$ cat config.mk
export PLATFORM = asap7
export DESIGN_NAME = up_dn_counter_param
export DESIGN_NICKNAME = d
export VERILOG_FILES = /design/src/rtl/up_dn_counter_pkg.sv /design/src/rtl/udc_next_calc.sv /design/src/rtl/up_dn_counter_param.sv
export SDC_FILE = /design/constraint.sdc
export NUM_CORES = 1
export LEC_CHECK = 0
export BUFFER_PORTS_ARGS = -buffer_cell BUFx2_ASAP7_75t_R
export CAP_MARGIN = 20
export CORE_AREA = 1 1 6 6.2
export CORNER = BC
export CTS_CLUSTER_DIAMETER = 10
export DETAILED_ROUTE_END_ITERATION = 8
export DIE_AREA = 0 0 7 7.2
export HOLD_SLACK_MARGIN = 2.0
export PLACE_DENSITY_LB_ADDON = 0.08
export SYNTH_ARGS = -nofsm -noshare
export SYNTH_HDL_FRONTEND = slang
export SYNTH_SLANG_ARGS = --single-unit
$ cat constraint.sdc
# times in ps, capacitances in fF
create_clock -name clk -period 292 [get_ports clk]
set_input_delay 14.6 -clock clk [delete_from_list [all_inputs] [get_ports clk]]
set_output_delay 14.6 -clock clk [all_outputs]
set_load 0.5 [all_outputs]
$ cat src/rtl/up_dn_counter_pkg.sv
// rtl/up_dn_counter_pkg.sv - shared types and elaboration helpers for the up/down counter
package up_dn_counter_pkg;

  typedef enum logic {
    UDC_SAT  = 1'b0,
    UDC_WRAP = 1'b1
  } udc_mode_e;

  // Number of distinct values in [min_v, max_v]; the wrap offset.
  function automatic int udc_range(input int min_v, input int max_v);
    return max_v - min_v + 1;
  endfunction

  function automatic int udc_clamp(input int v, input int min_v, input int max_v);
    if (v < min_v) return min_v;
    if (v > max_v) return max_v;
    return v;
  endfunction

endpackage

$ cat src/rtl/udc_next_calc.sv
// rtl/udc_next_calc.sv - combinational next-count for one up/down step with wrap or clamp
module udc_next_calc
  import up_dn_counter_pkg::*;
#(
  parameter int               WIDTH   = 5,
  parameter int               STEP_W  = 3,
  parameter logic [WIDTH-1:0] MIN_VAL = '0,
  parameter logic [WIDTH-1:0] MAX_VAL = '1
) (
  input  logic [WIDTH-1:0]  count,
  input  logic              up,
  input  logic              down,
  input  logic [STEP_W-1:0] step,
  input  udc_mode_e         mode,
  output logic [WIDTH-1:0]  next_count,
  output logic              wrap,
  output logic              sat
);

  // Signed headroom so count-step can go below MIN (or zero) without aliasing.
  localparam int XW = ((WIDTH > STEP_W) ? WIDTH : STEP_W) + 2;

  localparam logic signed [XW-1:0] MIN_X   = XW'(MIN_VAL);
  localparam logic signed [XW-1:0] MAX_X   = XW'(MAX_VAL);
  localparam logic signed [XW-1:0] RANGE_X = XW'(udc_range(int'(MIN_VAL), int'(MAX_VAL)));

  logic signed [XW-1:0] cnt_x;
  logic signed [XW-1:0] step_x;
  logic signed [XW-1:0] t_up;
  logic signed [XW-1:0] t_dn;

  assign cnt_x  = XW'(count);
  assign step_x = XW'(step);
  assign t_up   = cnt_x + step_x;
  assign t_dn   = cnt_x - step_x;

  always_comb begin
    next_count = count;
    wrap       = 1'b0;
    sat        = 1'b0;
    if (step != '0) begin
      if (down) begin
        if (t_dn >= MIN_X) begin
          next_count = WIDTH'(t_dn);
        end else if (mode == UDC_WRAP) begin
          next_count = WIDTH'(t_dn + RANGE_X);
          wrap       = 1'b1;
        end else begin
          next_count = MIN_VAL;
          sat        = 1'b1;
        end
      end else if (up) begin
        if (t_up <= MAX_X) begin
          next_count = WIDTH'(t_up);
        end else if (mode == UDC_WRAP) begin
          next_count = WIDTH'(t_up - RANGE_X);
          wrap       = 1'b1;
        end else begin
          next_count = MAX_VAL;
          sat        = 1'b1;
        end
      end
    end
  end

endmodule

$ cat src/rtl/up_dn_counter_param.sv
// rtl/up_dn_counter_param.sv - bounded up/down counter with step, saturate/wrap mode and load clamp
// Optional sticky overflow/underflow flags are built when UDC_STICKY_EN is defined.
module up_dn_counter_param
  import up_dn_counter_pkg::*;
#(
  parameter int               WIDTH   = 5,
  parameter int               STEP_W  = 3,
  parameter logic [WIDTH-1:0] MIN_VAL = '0,
  parameter logic [WIDTH-1:0] MAX_VAL = '1,
  parameter logic [WIDTH-1:0] RST_VAL = MIN_VAL
) (
  input  logic              clk,
  input  logic              rst_n,
  input  logic              load,
  input  logic [WIDTH-1:0]  in_val,
  input  logic              up,
  input  logic              down,
  input  logic [STEP_W-1:0] step,
  input  udc_mode_e         mode,
`ifdef UDC_STICKY_EN
  input  logic              clr_sticky,
  output logic              ovf_sticky,
  output logic              unf_sticky,
`endif
  output logic [WIDTH-1:0]  count,
  output logic              high,
  output logic              low,
  output logic              wrap_p,
  output logic              sat_p,
  output logic              load_err_p
);

  logic [WIDTH-1:0] calc_count;
  logic             calc_wrap;
  logic             calc_sat;
  logic [WIDTH-1:0] load_val;
  logic             load_oor;

  udc_next_calc #(
    .WIDTH   (WIDTH),
    .STEP_W  (STEP_W),
    .MIN_VAL (MIN_VAL),
    .MAX_VAL (MAX_VAL)
  ) u_next_calc (
    .count      (count),
    .up         (up),
    .down       (down),
    .step       (step),
    .mode       (mode),
    .next_count (calc_count),
    .wrap       (calc_wrap),
    .sat        (calc_sat)
  );

  // An out-of-range load is detected by the clamp changing the value.
  assign load_val = WIDTH'(udc_clamp(int'(in_val), int'(MIN_VAL), int'(MAX_VAL)));
  assign load_oor = (load_val != in_val);

  always_ff @(posedge clk) begin
    if (!rst_n) begin
      count      <= RST_VAL;
      wrap_p     <= 1'b0;
      sat_p      <= 1'b0;
      load_err_p <= 1'b0;
    end else if (load) begin
      count      <= load_val;
      wrap_p     <= 1'b0;
      sat_p      <= 1'b0;
      load_err_p <= load_oor;
    end else begin
      count      <= calc_count;
      wrap_p     <= calc_wrap;
      sat_p      <= calc_sat;
      load_err_p <= 1'b0;
    end
  end

  assign high = (count == MAX_VAL);
  assign low  = (count == MIN_VAL);

`ifdef UDC_STICKY_EN
  // down beats up, so any bound event while down is asserted is on the low side.
  logic ovf_set;
  logic unf_set;

  assign ovf_set = !load && !down && (calc_wrap || calc_sat);
  assign unf_set = !load &&  down && (calc_wrap || calc_sat);

  always_ff @(posedge clk) begin
    if (!rst_n) begin
      ovf_sticky <= 1'b0;
      unf_sticky <= 1'b0;
    end else begin
      ovf_sticky <= ovf_set || (ovf_sticky && !clr_sticky);
      unf_sticky <= unf_set || (unf_sticky && !clr_sticky);
    end
  end
`endif

endmodule
* After elaboration in Yosys (flattened, before gate mapping) *
Index checks and enable logic that the tools add are counted.

cells by class
  $add $sub $neg = 4
  $mul = 0
  divide/modulo/power cells = 0
  $lt $le $gt $ge = 2
  equality and inequality tests = 1
  shifts and indexed selects = 0
  muxes and demuxes = 18
  bitwise operators = 2
  reduce and logical (&&, ||, !) cells = 6

operators by type and width
  kind                   count
  $mux W5                8
  $mux W1                10
  $add A5 B3 Y6          1
  $ge A6 B1 Y1 const B   1
  $le A6 B5 Y1 const B   1
  $reduce_bool A3 Y1     2
  $sub A5 B3 Y6          1
  $add A5 B1 Y5 const B  1
  $eq A5 B5 Y1 const B   1
  $logic_not A5 Y1       1
  $sub A5 B1 Y5 const B  1
  $reduce_or A3 Y1       1
  $not A1 Y1             2
  $reduce_and A2 Y1      1
  $reduce_bool A2 Y1     1

storage, ports and cells
  bits in registers = 7
  latch bits = 0
  bits in writable memories = 0
  bits in read-only memories = 0
  input port bits = 14
  output and inout bits = 10
  word-level logic and storage cells = 36
  memories = 0

* Logic depth before layout (Yosys ltp) *
Gate-level depths: netlist of the first run.

  depth in word-level cells = 8
  gate-level depth with buffers = 9
  depth with buffers taken out = 8

* Hierarchy *
A second synthesis of the first run with hierarchy kept.

second synthesis, totals
  cell total of the unflattened synthesis = 94
  area total of the unflattened synthesis = 10.352 sq um

by module, submodules not included
  module               instances  cells an instance  area an instance (sq um)  sequential area each (sq um)
  udc_next_calc        1          57                 5.774                     0.000
  up_dn_counter_param  1          37                 4.578                     2.041

* Least setup slack after synthesis of the first run *
OpenSTA, ideal clock, no wires.

  path kind = register to register
  start = register count[1]
  end = register count[2]
  setup time = 14.3 ps
  arrival time = 184.1 ps
  data required time = 277.7 ps
  path slack = 93.5 ps
  cell stages (with the launch flop) = 6
  path buffers = 1
  period minus slack after synthesis = 198.5 ps
  cells stage by stage = DFFHQNx1 > BUFx6f > OA211x2 > OR4x2 > OA221x2 > OAI22x1

on the way
  cells in the longest elaborated chain, start to end = 8
  elaborated cells on any way between the ends = 14
  those cells by class = 4 x add/sub; 2 x order compare; 8 x mux

ends and longest elaborated chain
  what                    line                       RTL
  start, declared         up_dn_counter_param.sv:25  output logic [WIDTH-1:0] count,
  start signal, assigned  up_dn_counter_param.sv:66  count <= load_val;
  start signal, assigned  up_dn_counter_param.sv:71  count <= calc_count;
  $add A5 B3 Y6           udc_next_calc.sv:34        assign t_up = cnt_x + step_x;
  $sub A5 B1 Y5           udc_next_calc.sv:56        next_count = WIDTH'(t_up - RANGE_X);
  $mux W5                 udc_next_calc.sv:55        end else if (mode == UDC_WRAP) begin
  $mux W5                 udc_next_calc.sv:53        if (t_up <= MAX_X) begin
  $mux W5                 udc_next_calc.sv:52        end else if (up) begin
  $mux W5 *               udc_next_calc.sv:42        if (down) begin
  $mux W5 *               udc_next_calc.sv:41        if (step != '0) begin
  $mux W5 *               up_dn_counter_param.sv:65  end else if (load) begin

Mark *: on every way between the ends. The rest lies on a longest branch, timed or not. The select of a mux whose other input is x is not followed.
A chain may end at the register's enable or synchronous reset.

* Final worst setup path of the first run *
Ends and elaborated chain as after synthesis.

==> summary.md, run 1 <==
| Metric | Value |
|---|---|
| Fin Clk Skew | `1.43 ps` |
| Max clock buf depth | `2` |
| Grt M3 use | `0.148` |
| Cell variety after synth | `39` |
| Largest net degree at the start of global routing | `13` |
| Number of setup buffers added after CTS | `0` |
| Hold Path Class | `in2reg` |
| PwrDens | `10300 nW/um2` |
| Static leakage | `0.00862 uW` |
| Antenna Cells | `0` |
| FMAX | `4.53 GHz` |
| Total gr overflow | `0` |
| Worst slew pin tran | `87.5 ps` |
| Final setup violation count | `0` |
| Die Wd | `7 um` |
| Clock latency on the worst-skew pair | `27 ps` |
| Status | `finished clean` |
| Clock Sinks | `7` |
| Worst setup SP type | `flop` |
| Synth Instances | `117` |
| Total GRT Usage | `0.0701` |
| # fillers | `134` |
| CP endpoint kind | `flop` |
| Post-CTS sizing | `0` |
| Multi-input gate area | `9.52 um2` |
| NetSw | `60.0 uW` |
| Fraction of layout cells with a size suffix above 1 | `0.455` |
| CTS tree | `done` |
| Sequential share of power | `0.325` |
| Synth Register Bits | `7` |
| Final TNS setup | `0 ps` |
| Final nets | `151` |
| Die area | `50.4 um2` |
| Drc violations | `0` |
| Hold-fix buffers, CTS | `0` |
| Final WL | `272 um` |
| Total number of vias | `1110` |
| Num rows | `18` |
| Fin area | `15.6 um2` |
| Clk pwr share | `0.194` |
| Core area | `24.1 um2` |
| Vias in the first global route | `1091` |
| Placed Cells | `166` |
| CP Max Fanout | `11` |
| Fin cells | `170` |
| H-tree depth | `1` |
| Initial core utilization | `0.568` |
| Post-synthesis area per instance | `0.117 um2` |
| Post-synthesis sequential area ratio | `0.149` |
| Cts bufs inserted | `3` |
| Most used DFF post-synth | `DFFHQNx1` |
| Synthesized cell area | `13.7 um2` |
| Critical Path AT | `237 ps` |
| Seq. cell area | `2.04 um2` |
| Net Count, Synth | `133` |
| Worst hold slack | `3.52 ps` |
| MaxCap Viol Count | `0` |
| DRT Pass-1 Iters | `3` |
| Crit path kind | `reg2reg` |
| Routed wire per std cell | `1.60 um` |
| Busiest grt layer | `M3` |
| Maximum vdd drop | `5.25 mV` |
| Post-layout minimum cycle time | `221 ps` |
| Hold Crit Depth | `3` |
| Slew Viols, Final | `0` |
| Vias per cell | `6.53` |
| Count of buffers from port buffering | `22` |
| DP HPWL | `223 um` |
| Asr flop ratio synth | `0` |
| Net Sw Frac | `0.373` |
| Clk pin slew, worst setup/hold paths | `11 ps` |
| Area Overhead vs Synth | `13.6%` |
| Slew HR | `0.726` |
| Grt M4 use | `0.0344` |
| Path depth of the worst reg2reg path | `4` |
| Hold Vio Cnt, Final | `0` |
| Logic gate share of total power | `0.481` |
| Most common cell after layout, fill and taps aside | `BUFx2` |
| Cell internal pwr | `101 uW` |
| Warnings from Yosys | `1` |
| Root Driver | `BUFx2` |
| Routability cong. | `0.488` |
| Dpl cell area | `15.3 um2` |
| Final period util | `0.757` |
| Worst EP required | `308 ps` |
| RSZ-0062 raised after global routing | `no` |
| M2 Usage GRT | `0.142` |
| Initial drt markers | `46` |
| Final antenna-violating net count | `0` |
| Most frequent cells in the layout | `26 x BUFx2, 17 x INVx1` |
| First-pass GRT wire length | `455 um` |
| Chip height | `7.20 um` |
| Io pins | `24` |
[Yosys cell counts (2+ instances only)]
master	count	area share
INVx1	17	0.054
AO21x1	7	0.045
DFFHQNx1	7	0.15
NAND2x1	7	0.045
OA211x2	7	0.060
OR3x1	5	0.032
AND2x2	4	0.026
AND3x1	4	0.026
AND4x1	4	0.030
AO211x2	4	0.068
BUFx6f	4	0.043
BUFx4f	3	0.026
NOR2x1	3	0.019
OAI21x1	3	0.026
OAI22x1	3	0.032
OR2x2	3	0.019
AND5x1	2	0.017
AO222x2	2	0.026
BUFx2	2	0.011
FAx1	2	0.030
INVx2	2	0.0085
OA21x2	2	0.015
OA31x2	2	0.032
OR4x1	2	0.015
OR4x2	2	0.017
[logic make-up (layout without fill, tap and decap cells)]
logic type,count (synthesis),in the layout,synth area share
AND/OR/NAND/NOR,38,38,0.265
other,1,1,0.00319
adder cells (fa/ha/maj),2,2,0.0298
buffers and inverters,30,47,0.153
AO/OA/AOI/OAI,37,37,0.377
XOR/XNOR,2,2,0.0234
flip-flops,7,7,0.149
[stage by stage]
stage	power [uW]	setup slack, ps	util
global route	166	66.9	0.645
detailed placement	130	74.7	0.633
floorplan	122	93.5	-
CTS	161	72.6	0.645
finish	161	71.1	0.645
global placement	130	78.1	0.633
[worst max-delay path: stages, from the launching register on]
cell and delay, ps:
DFFHQNx1 70, OA211x2 53, OR4x2 42, OA221x2 32, OAI22x1 10
[power groups by stage]
stage / combinational, uW / sequential, uW / clock, uW
after floorplan: 75.8 / 46.0 / 0
after global placement: 76.5 / 53.1 / 0
after detailed placement: 77.1 / 53.0 / 0
after CTS: 77.2 / 52.1 / 31.6
after global routing: 80.5 / 52.7 / 33.1
final: 77.3 / 52.2 / 31.2
[area by class of cell]
type                    instances  area share
inverters                      21      0.0655
clock buffers                   4      0.0187
tie cells                       1     0.00281
flip-flops and latches          7       0.131
repair buffers                 22       0.103
well taps                      36      0.0674
multi-input cells              79       0.611
[flip-flops by register name, indices dropped and copies added (netlist names)]
signal and flops:
sat_p 1, count 5, wrap_p 1
[routing by layer]
layer | routed length (um) | up-vias
M7 | 0 | -
M6 | 0 | 0
M5 | 10 | 0
M4 | 26 | 16
M3 | 138 | 62
M2 | 97 | 580
M1 | - | 452
[path summary, 6_finish.rpt]
check / slack [ps] / startpoint / endpoint
min reg2reg: 60 / count[0]$_SDFFE_PN0P_ / count[0]$_SDFFE_PN0P_
min: 4 / in_val[0] / count[0]$_SDFFE_PN0P_
max reg2reg: 71 / count[1]$_SDFFE_PN0P_ / count[2]$_SDFFE_PN0P_
max: 71 / count[1]$_SDFFE_PN0P_ / count[2]$_SDFFE_PN0P_
No activity file was read; power rests on OpenSTA's default activity.
==> run 2: changes to the inputs <==
--- a/config.mk
+++ b/config.mk
@@ -7,11 +7,11 @@
 export LEC_CHECK = 0
 export BUFFER_PORTS_ARGS = -buffer_cell BUFx2_ASAP7_75t_R
 export CAP_MARGIN = 20
-export CORE_AREA = 1 1 6 6.2
+export CORE_AREA = 1 1 6.2 6.4
 export CORNER = BC
 export CTS_CLUSTER_DIAMETER = 10
 export DETAILED_ROUTE_END_ITERATION = 8
-export DIE_AREA = 0 0 7 7.2
+export DIE_AREA = 0 0 7.2 7.4
 export HOLD_SLACK_MARGIN = 2.0
 export PLACE_DENSITY_LB_ADDON = 0.08
 export SYNTH_ARGS = -nofsm -noshare
==> constraint.sdc (replaced) <==
# times in ps, capacitances in fF
create_clock -name clk -period 224 [get_ports clk]
set_input_delay 11.2 -clock clk [delete_from_list [all_inputs] [get_ports clk]]
set_output_delay 11.2 -clock clk [all_outputs]
set_load 0.5 [all_outputs]
==> summary.md, run 2 (synthesis gave the netlist of run 1 again) <==
| Metric | Value |
|---|---|
| DRT Pass-1 Iters | `2 (-1)` |
| Initial core utilization | `0.521 (-0.0469)` |
| Largest net degree at the start of global routing | `13 (unchanged)` |
| CP Max Fanout | `12 (+1)` |
| Hold Path Class | `in2reg` |
| Reg-to-reg critical path startpoint | `count[2]$_SDFFE_PN0P_` |
| Seq. cell area | `2.04 um2 (unchanged)` |
| Routability cong. | `0.479 (-2.0%)` |
| MaxCap Viol Count | `0 (unchanged)` |
| Max clock buf depth | `2 (unchanged)` |
| Total number of vias | `1169 (+5.3%)` |
| Io pins | `24 (unchanged)` |
| Post-CTS sizing | `0 (unchanged)` |
| Slew Viols, Final | `0 (unchanged)` |
| Antenna Cells | `0 (unchanged)` |
| Worst setup SP type | `flop` |
| RR Endpoint | `count[2]$_SDFFE_PN0P_` |
| Cts bufs inserted | `3 (unchanged)` |
| Final period util | `0.924 (+0.168)` |
| Chip height | `7.40 um (+2.8%)` |
| PwrDens | `13400 nW/um2 (+30%)` |
| Slew HR | `0.761 (+0.0345)` |
| Worst slew pin tran | `76.5 ps (-11.0 ps)` |
| Clk pin slew, worst setup/hold paths | `12 ps (about the same)` |
| Critical Path AT | `224 ps (-13 ps)` |
| Hold endpoint | `wrap_p$_SDFF_PP0_` |
| Crit path kind | `reg2reg` |
| # fillers | `167 (+25%)` |
| Root Driver | `BUFx2` |
| Total GRT Usage | `0.0666 (-0.00356)` |
| Setup WS pre-CTS | `22.3 ps (-52.4 ps)` |
| RSZ-0062 raised after global routing | `no` |
| Reg2reg setup slack | `17 ps (-54 ps)` |
| Count of buffers from port buffering | `22 (unchanged)` |
| Hold Vio Cnt, Final | `0 (unchanged)` |
| Vias per cell | `6.57 (+0.58%)` |
| Most common cell after layout, fill and taps aside | `BUFx2` |
| Crit-path cells | `OA222x2 -> OR4x2 -> OA221x2 -> OAI22x1` |
| Fraction of layout cells with a size suffix above 1 | `0.479 (+0.0233)` |
| CP endpoint kind | `flop` |
| Largest registers | `count: 5 flops, sat_p: 1 flops, wrap_p: 1 flops` |
| Final Core Density | `0.613 (-0.0322)` |
| Fin Clk Skew | `1.61 ps (+0.181 ps)` |
| Most frequent cells in the layout | `28 x BUFx2, 17 x INVx1` |
| CP peak stage delay | `64 ps (-6 ps)` |
| Net Sw Frac | `0.371 (-0.00186)` |
| H-tree depth | `1 (unchanged)` |
| Vias in the first global route | `1113 (+2.0%)` |
| Largest register by flop count | `count` |
| Final TNS setup | `0 ps (unchanged)` |
| Num rows | `19 (+1)` |
| Core area | `26.3 um2 (+9.0%)` |
| Number of flip-flops in the largest register | `5 (unchanged)` |
| Maximum vdd drop | `6.66 mV (+27%)` |
| Static leakage | `0.00911 uW (+5.7%)` |
| Clock latency on the worst-skew pair | `28 ps (about the same)` |
| NetSw | `80.1 uW (+34%)` |
| Final nets | `157 (+4.0%)` |
| Worst EP required | `241 ps (-67 ps)` |
| Area Overhead vs Synth | `17.7%` |
| DP HPWL | `226 um (+1.2%)` |
| Sequential share of power | `0.295 (-0.030)` |
| First-pass GRT wire length | `454 um (-0.22%)` |
| Hold Crit Depth | `2 (-1)` |
| Final WL | `275 um (+1.1%)` |
| Die Wd | `7.20 um (+2.9%)` |
| FMAX | `4.83 GHz (+6.7%)` |
| Slowest CP cell | `DFFHQNx1` |
| Logic gate share of total power | `0.508 (+0.027)` |
| Final setup violation count | `0 (unchanged)` |
| Post-layout minimum cycle time | `207 ps (-13.9 ps)` |
| Final worst slack | `16.9 ps (-54.1 ps)` |
| CTS tree | `done` |
| Final antenna-violating net count | `0 (unchanged)` |
| Clk pwr share | `0.197 (+0.003)` |
| Drc violations | `0 (unchanged)` |
| Cell internal pwr | `136 uW (+35%)` |
| Initial drt markers | `31 (-33%)` |
| Routed wire per std cell | `1.54 um (-3.4%)` |
| Path depth of the worst reg2reg path | `4 (unchanged)` |
| Die area | `53.3 um2 (+5.7%)` |
| Worst hold slack | `3.13 ps (-0.394 ps)` |
| Hold Crit Start | `mode` |
| Total gr overflow | `0 (unchanged)` |
| Fin cells | `178 (+4.7%)` |
| Placed Cells | `172 (+3.6%)` |
| Multi-input gate area | `9.52 um2 (unchanged)` |
| Status | `finished clean` |
| Clock Sinks | `7 (unchanged)` |
## run 2: cell count changes in the layout (fill, tap and decap cells not counted), sizes merged
cell  before  now
BUF       26   32
## run 2: layer usage
layer	GRT usage	routed length, um	vias to the layer above	share of wire
M2	0.137	102	622	0.37
M7	0	0	-	0
M5	0.0168	12	0	0.044
M4	0.0311	24	18	0.087
M3	0.139	136	65	0.49
M1	-	-	464	-
M6	0	0	0	0
## run 2: metrics by stage
step,cell area (um2),total power [uW]
after floorplan,13.7,159
after global placement,15.7,174
after detailed placement,15.7,174
after CTS,16.1,216
after global routing,16.1,223
final,16.1,216
## run 2: how the worst max path moves through the flow
stage	from	end	slack, ps
global placement	count[2]$_SDFFE_PN0P_	count[2]$_SDFFE_PN0P_	22
CTS	count[2]$_SDFFE_PN0P_	count[2]$_SDFFE_PN0P_	20
finish	count[2]$_SDFFE_PN0P_	count[2]$_SDFFE_PN0P_	17
global route	count[2]$_SDFFE_PN0P_	count[2]$_SDFFE_PN0P_	13
floorplan	count[1]$_SDFFE_PN0P_	count[2]$_SDFFE_PN0P_	26
detailed placement	count[2]$_SDFFE_PN0P_	count[2]$_SDFFE_PN0P_	22
## run 2: power groups by stage
stage / logic (uW) / registers [uW] / clock network [uW]
6_report: 110 / 63.7 / 42.5
5_1_grt: 114 / 64.2 / 44.3
4_1_cts: 110 / 63.7 / 42.7
3_5_place_dp: 109 / 65.0 / 0
3_3_place_gp: 109 / 65.0 / 0
2_1_floorplan: 98.8 / 60.0 / 0
## run 2: cell type report
cell class / count / area share
sequential: 7 / 0.127
timing repair buffer: 28 / 0.130
clock buffer: 4 / 0.0181
multi-input combinational: 79 / 0.590
tap: 38 / 0.0687
inverter: 21 / 0.0633
tie: 1 / 0.00271
## run 2: critical path, delay by kind of cell (launching register included)
kind             cells  cell delay [ps]
AO/OA/AOI/OAI        3               85
flip-flops           1               64
AND/OR/NAND/NOR      1               41
## run 2: timing repair
item / CTS / global route
hold buffers: 2 / 0
hold endpoints to repair: 1 / 0
setup buffers: 0 / 0
==> run 3: changes to the inputs <==
--- a/config.mk
+++ b/config.mk
@@ -5,13 +5,13 @@
 export SDC_FILE = /design/constraint.sdc
 export NUM_CORES = 1
 export LEC_CHECK = 0
-export BUFFER_PORTS_ARGS = -buffer_cell BUFx2_ASAP7_75t_R
 export CAP_MARGIN = 20
-export CORE_AREA = 1 1 6.2 6.4
+export CORE_AREA = 1 1 5.9 6.1
 export CORNER = BC
 export CTS_CLUSTER_DIAMETER = 10
 export DETAILED_ROUTE_END_ITERATION = 8
-export DIE_AREA = 0 0 7.2 7.4
+export DIE_AREA = 0 0 6.9 7.1
+export DONT_BUFFER_PORTS = 1
 export HOLD_SLACK_MARGIN = 2.0
 export PLACE_DENSITY_LB_ADDON = 0.08
 export SYNTH_ARGS = -nofsm -noshare
==> summary.md, run 3 (synthesis gave the netlist of run 1 again) <==
| Metric | Value |
|---|---|
| Total gr overflow | `0 (unchanged)` |
| Largest registers | `count: 5 flops, sat_p: 1 flops, wrap_p: 1 flops` |
| Max clock buf depth | `2 (unchanged)` |
| Crit path kind | `reg2reg` |
| Routability cong. | `0.509 (+6.2%)` |
| Area Overhead vs Synth | `9.15%` |
| Hold Vio Cnt, Final | `0 (unchanged)` |
| Clock latency on the worst-skew pair | `28 ps (about the same)` |
| WL M4 | `37 um (+54%)` |
| Num rows | `18 (-1)` |
| Static leakage | `0.00836 uW (-8.2%)` |
| Initial drt markers | `41 (+32%)` |
| Maximum vdd drop | `5.94 mV (-11%)` |
| Total GRT Usage | `0.0749 (+0.00831)` |
| Total number of vias | `1152 (-1.5%)` |
| Drc violations | `0 (unchanged)` |
| RSZ-0062 raised after global routing | `no` |
| CTS tree | `done` |
| Setup WS pre-CTS | `25.2 ps (+2.86 ps)` |
| First-pass GRT wire length | `477 um (+5.1%)` |
| Cts bufs inserted | `3 (unchanged)` |
| Die area | `49.0 um2 (-8.1%)` |
| Total power | `202 uW (-6.5%)` |
| Worst slew pin tran | `72.3 ps (-4.18 ps)` |
| Wl on M2 | `92 um (-9.8%)` |
| Hold Crit Depth | `3 (+1)` |
| Final period util | `0.935 (+0.0108)` |
| DP HPWL | `227 um (+0.58%)` |
| Fin Clk Skew | `1.80 ps (+0.188 ps)` |
| Worst EP required | `246 ps (+5 ps)` |
| Chip height | `7.10 um (-4.1%)` |
| Final TNS setup | `0 ps (unchanged)` |
| Multi-input gate area | `9.52 um2 (unchanged)` |
| Clk pin slew, worst setup/hold paths | `12 ps (about the same)` |
| Initial core utilization | `0.580 (+0.0595)` |
| CP endpoint kind | `flop` |
| Post-layout minimum cycle time | `209 ps (+2.43 ps)` |
| Count of buffers from port buffering | `0 (-100%)` |
| Final worst slack | `14.5 ps (-2.43 ps)` |
| Path depth of the worst reg2reg path | `6 (+2)` |
| Seq. cell area | `2.04 um2 (unchanged)` |
| Status | `finished clean` |
| Slew Viols, Final | `0 (unchanged)` |
| Io pins | `24 (unchanged)` |
| Slew HR | `0.774 (+0.0131)` |
| Number of setup buffers added after CTS | `0 (unchanged)` |
| H-tree depth | `1 (unchanged)` |
| Clock Sinks | `7 (unchanged)` |
| Die Wd | `6.90 um (-4.2%)` |
| Core area | `23.6 um2 (-10%)` |
| DR WL M3 | `145 um (+6.6%)` |
| Antenna Cells | `0 (unchanged)` |
| Worst setup SP type | `flop` |
| FMAX | `4.77 GHz (-1.2%)` |
| MaxCap Viol Count | `0 (unchanged)` |
| PwrDens | `13500 nW/um2 (+0.75%)` |
| Number of flip-flops in the largest register | `5 (unchanged)` |
| DRT Pass-1 Iters | `2 (unchanged)` |
| Routed wire per std cell | `1.80 um (+16%)` |
| Fraction of layout cells with a size suffix above 1 | `0.416 (-0.0626)` |
| Hold Path Class | `in2reg` |
| Critical Path AT | `231 ps (+8 ps)` |
| Vias in the first global route | `1086 (-2.4%)` |
| Most common cell after layout, fill and taps aside | `INVx1` |
| Most frequent cells in the layout | `17 x INVx1, 14 x BUFx2` |
| Final nets | `142 (-9.6%)` |
| Largest register by flop count | `count` |
| Vias per cell | `7.16 (+9.0%)` |
| Root Driver | `BUFx2` |
| # fillers | `142 (-15%)` |
| Final antenna-violating net count | `0 (unchanged)` |
| Final setup violation count | `0 (unchanged)` |
| CP Max Fanout | `12 (unchanged)` |
| Largest net degree at the start of global routing | `13 (unchanged)` |
| Final WL | `289 um (+5.1%)` |
==> run 3: cell types whose count changed in the layout (fill, tap and decap cells not counted) <==
cell | previous run | this run
BUFx2 | 28 | 14
BUFx3 | 4 | 3
==> run 3: path summary, 6_finish.rpt <==
path         slack, ps                     to                  start
max                 15  count[0]$_SDFFE_PN0P_  count[2]$_SDFFE_PN0P_
min                  4  count[1]$_SDFFE_PN0P_                   load
max reg2reg         15  count[0]$_SDFFE_PN0P_  count[2]$_SDFFE_PN0P_
min reg2reg         47  count[1]$_SDFFE_PN0P_  count[1]$_SDFFE_PN0P_
==> run 3: what timing repair did <==
| action | in CTS | in global routing |
|---|---|---|
| resized for setup | 0 | 0 |
| endpoints found under the hold margin | 6 | 0 |
| hold buffers | 10 | 0 |
==> run 3: metrics by stage <==
stage | hold WS [ps] | cells | cell area, um2 | utilization
finish | 3.90 | 161 | 15.0 | 0.633
detailed placement | 11.7 | 147 | 13.9 | 0.590
global placement | 11.6 | 147 | 13.9 | 0.590
floorplan | 10.6 | 117 | 13.7 | -
global route | 4.49 | 161 | 15.0 | 0.633
CTS | 3.68 | 161 | 15.0 | 0.633
==> run 3: critical path: stages (launching register included) <==
cell and delay, ps:
DFFHQNx1 64, AO222x2 47, AND3x1 21, AO21x1 18
OA211x2 26, OAI22x1 10, BUFx2 14
==> run 3: final cells by class <==
cell class	instances	area share
clock buffers	4	0.0195
inverters	21	0.0682
multi-input cells	79	0.636
flip-flops and latches	7	0.136
well taps	36	0.0702
tie cells	1	0.00292
repair buffers	13	0.0663
==> run 3: power breakdown <==
group          leakage [uW]  switching [uW]  total, uW  internal (uW)
logic               0.00705            45.1       96.8           51.8
registers           0.00113            9.74       63.6           53.9
clock network      0.000174            17.9       41.4           23.5
total               0.00836            72.7        202            129
==> run 3: routing by layer <==
layer  track usage  part of all wire  vias up
M3           0.158              0.50       93
M5          0.0176             0.045        0
M4          0.0342              0.13       19
M7               0                 0        -
M6               0                 0        0
M1               -                 -      434
M2           0.153              0.32      606
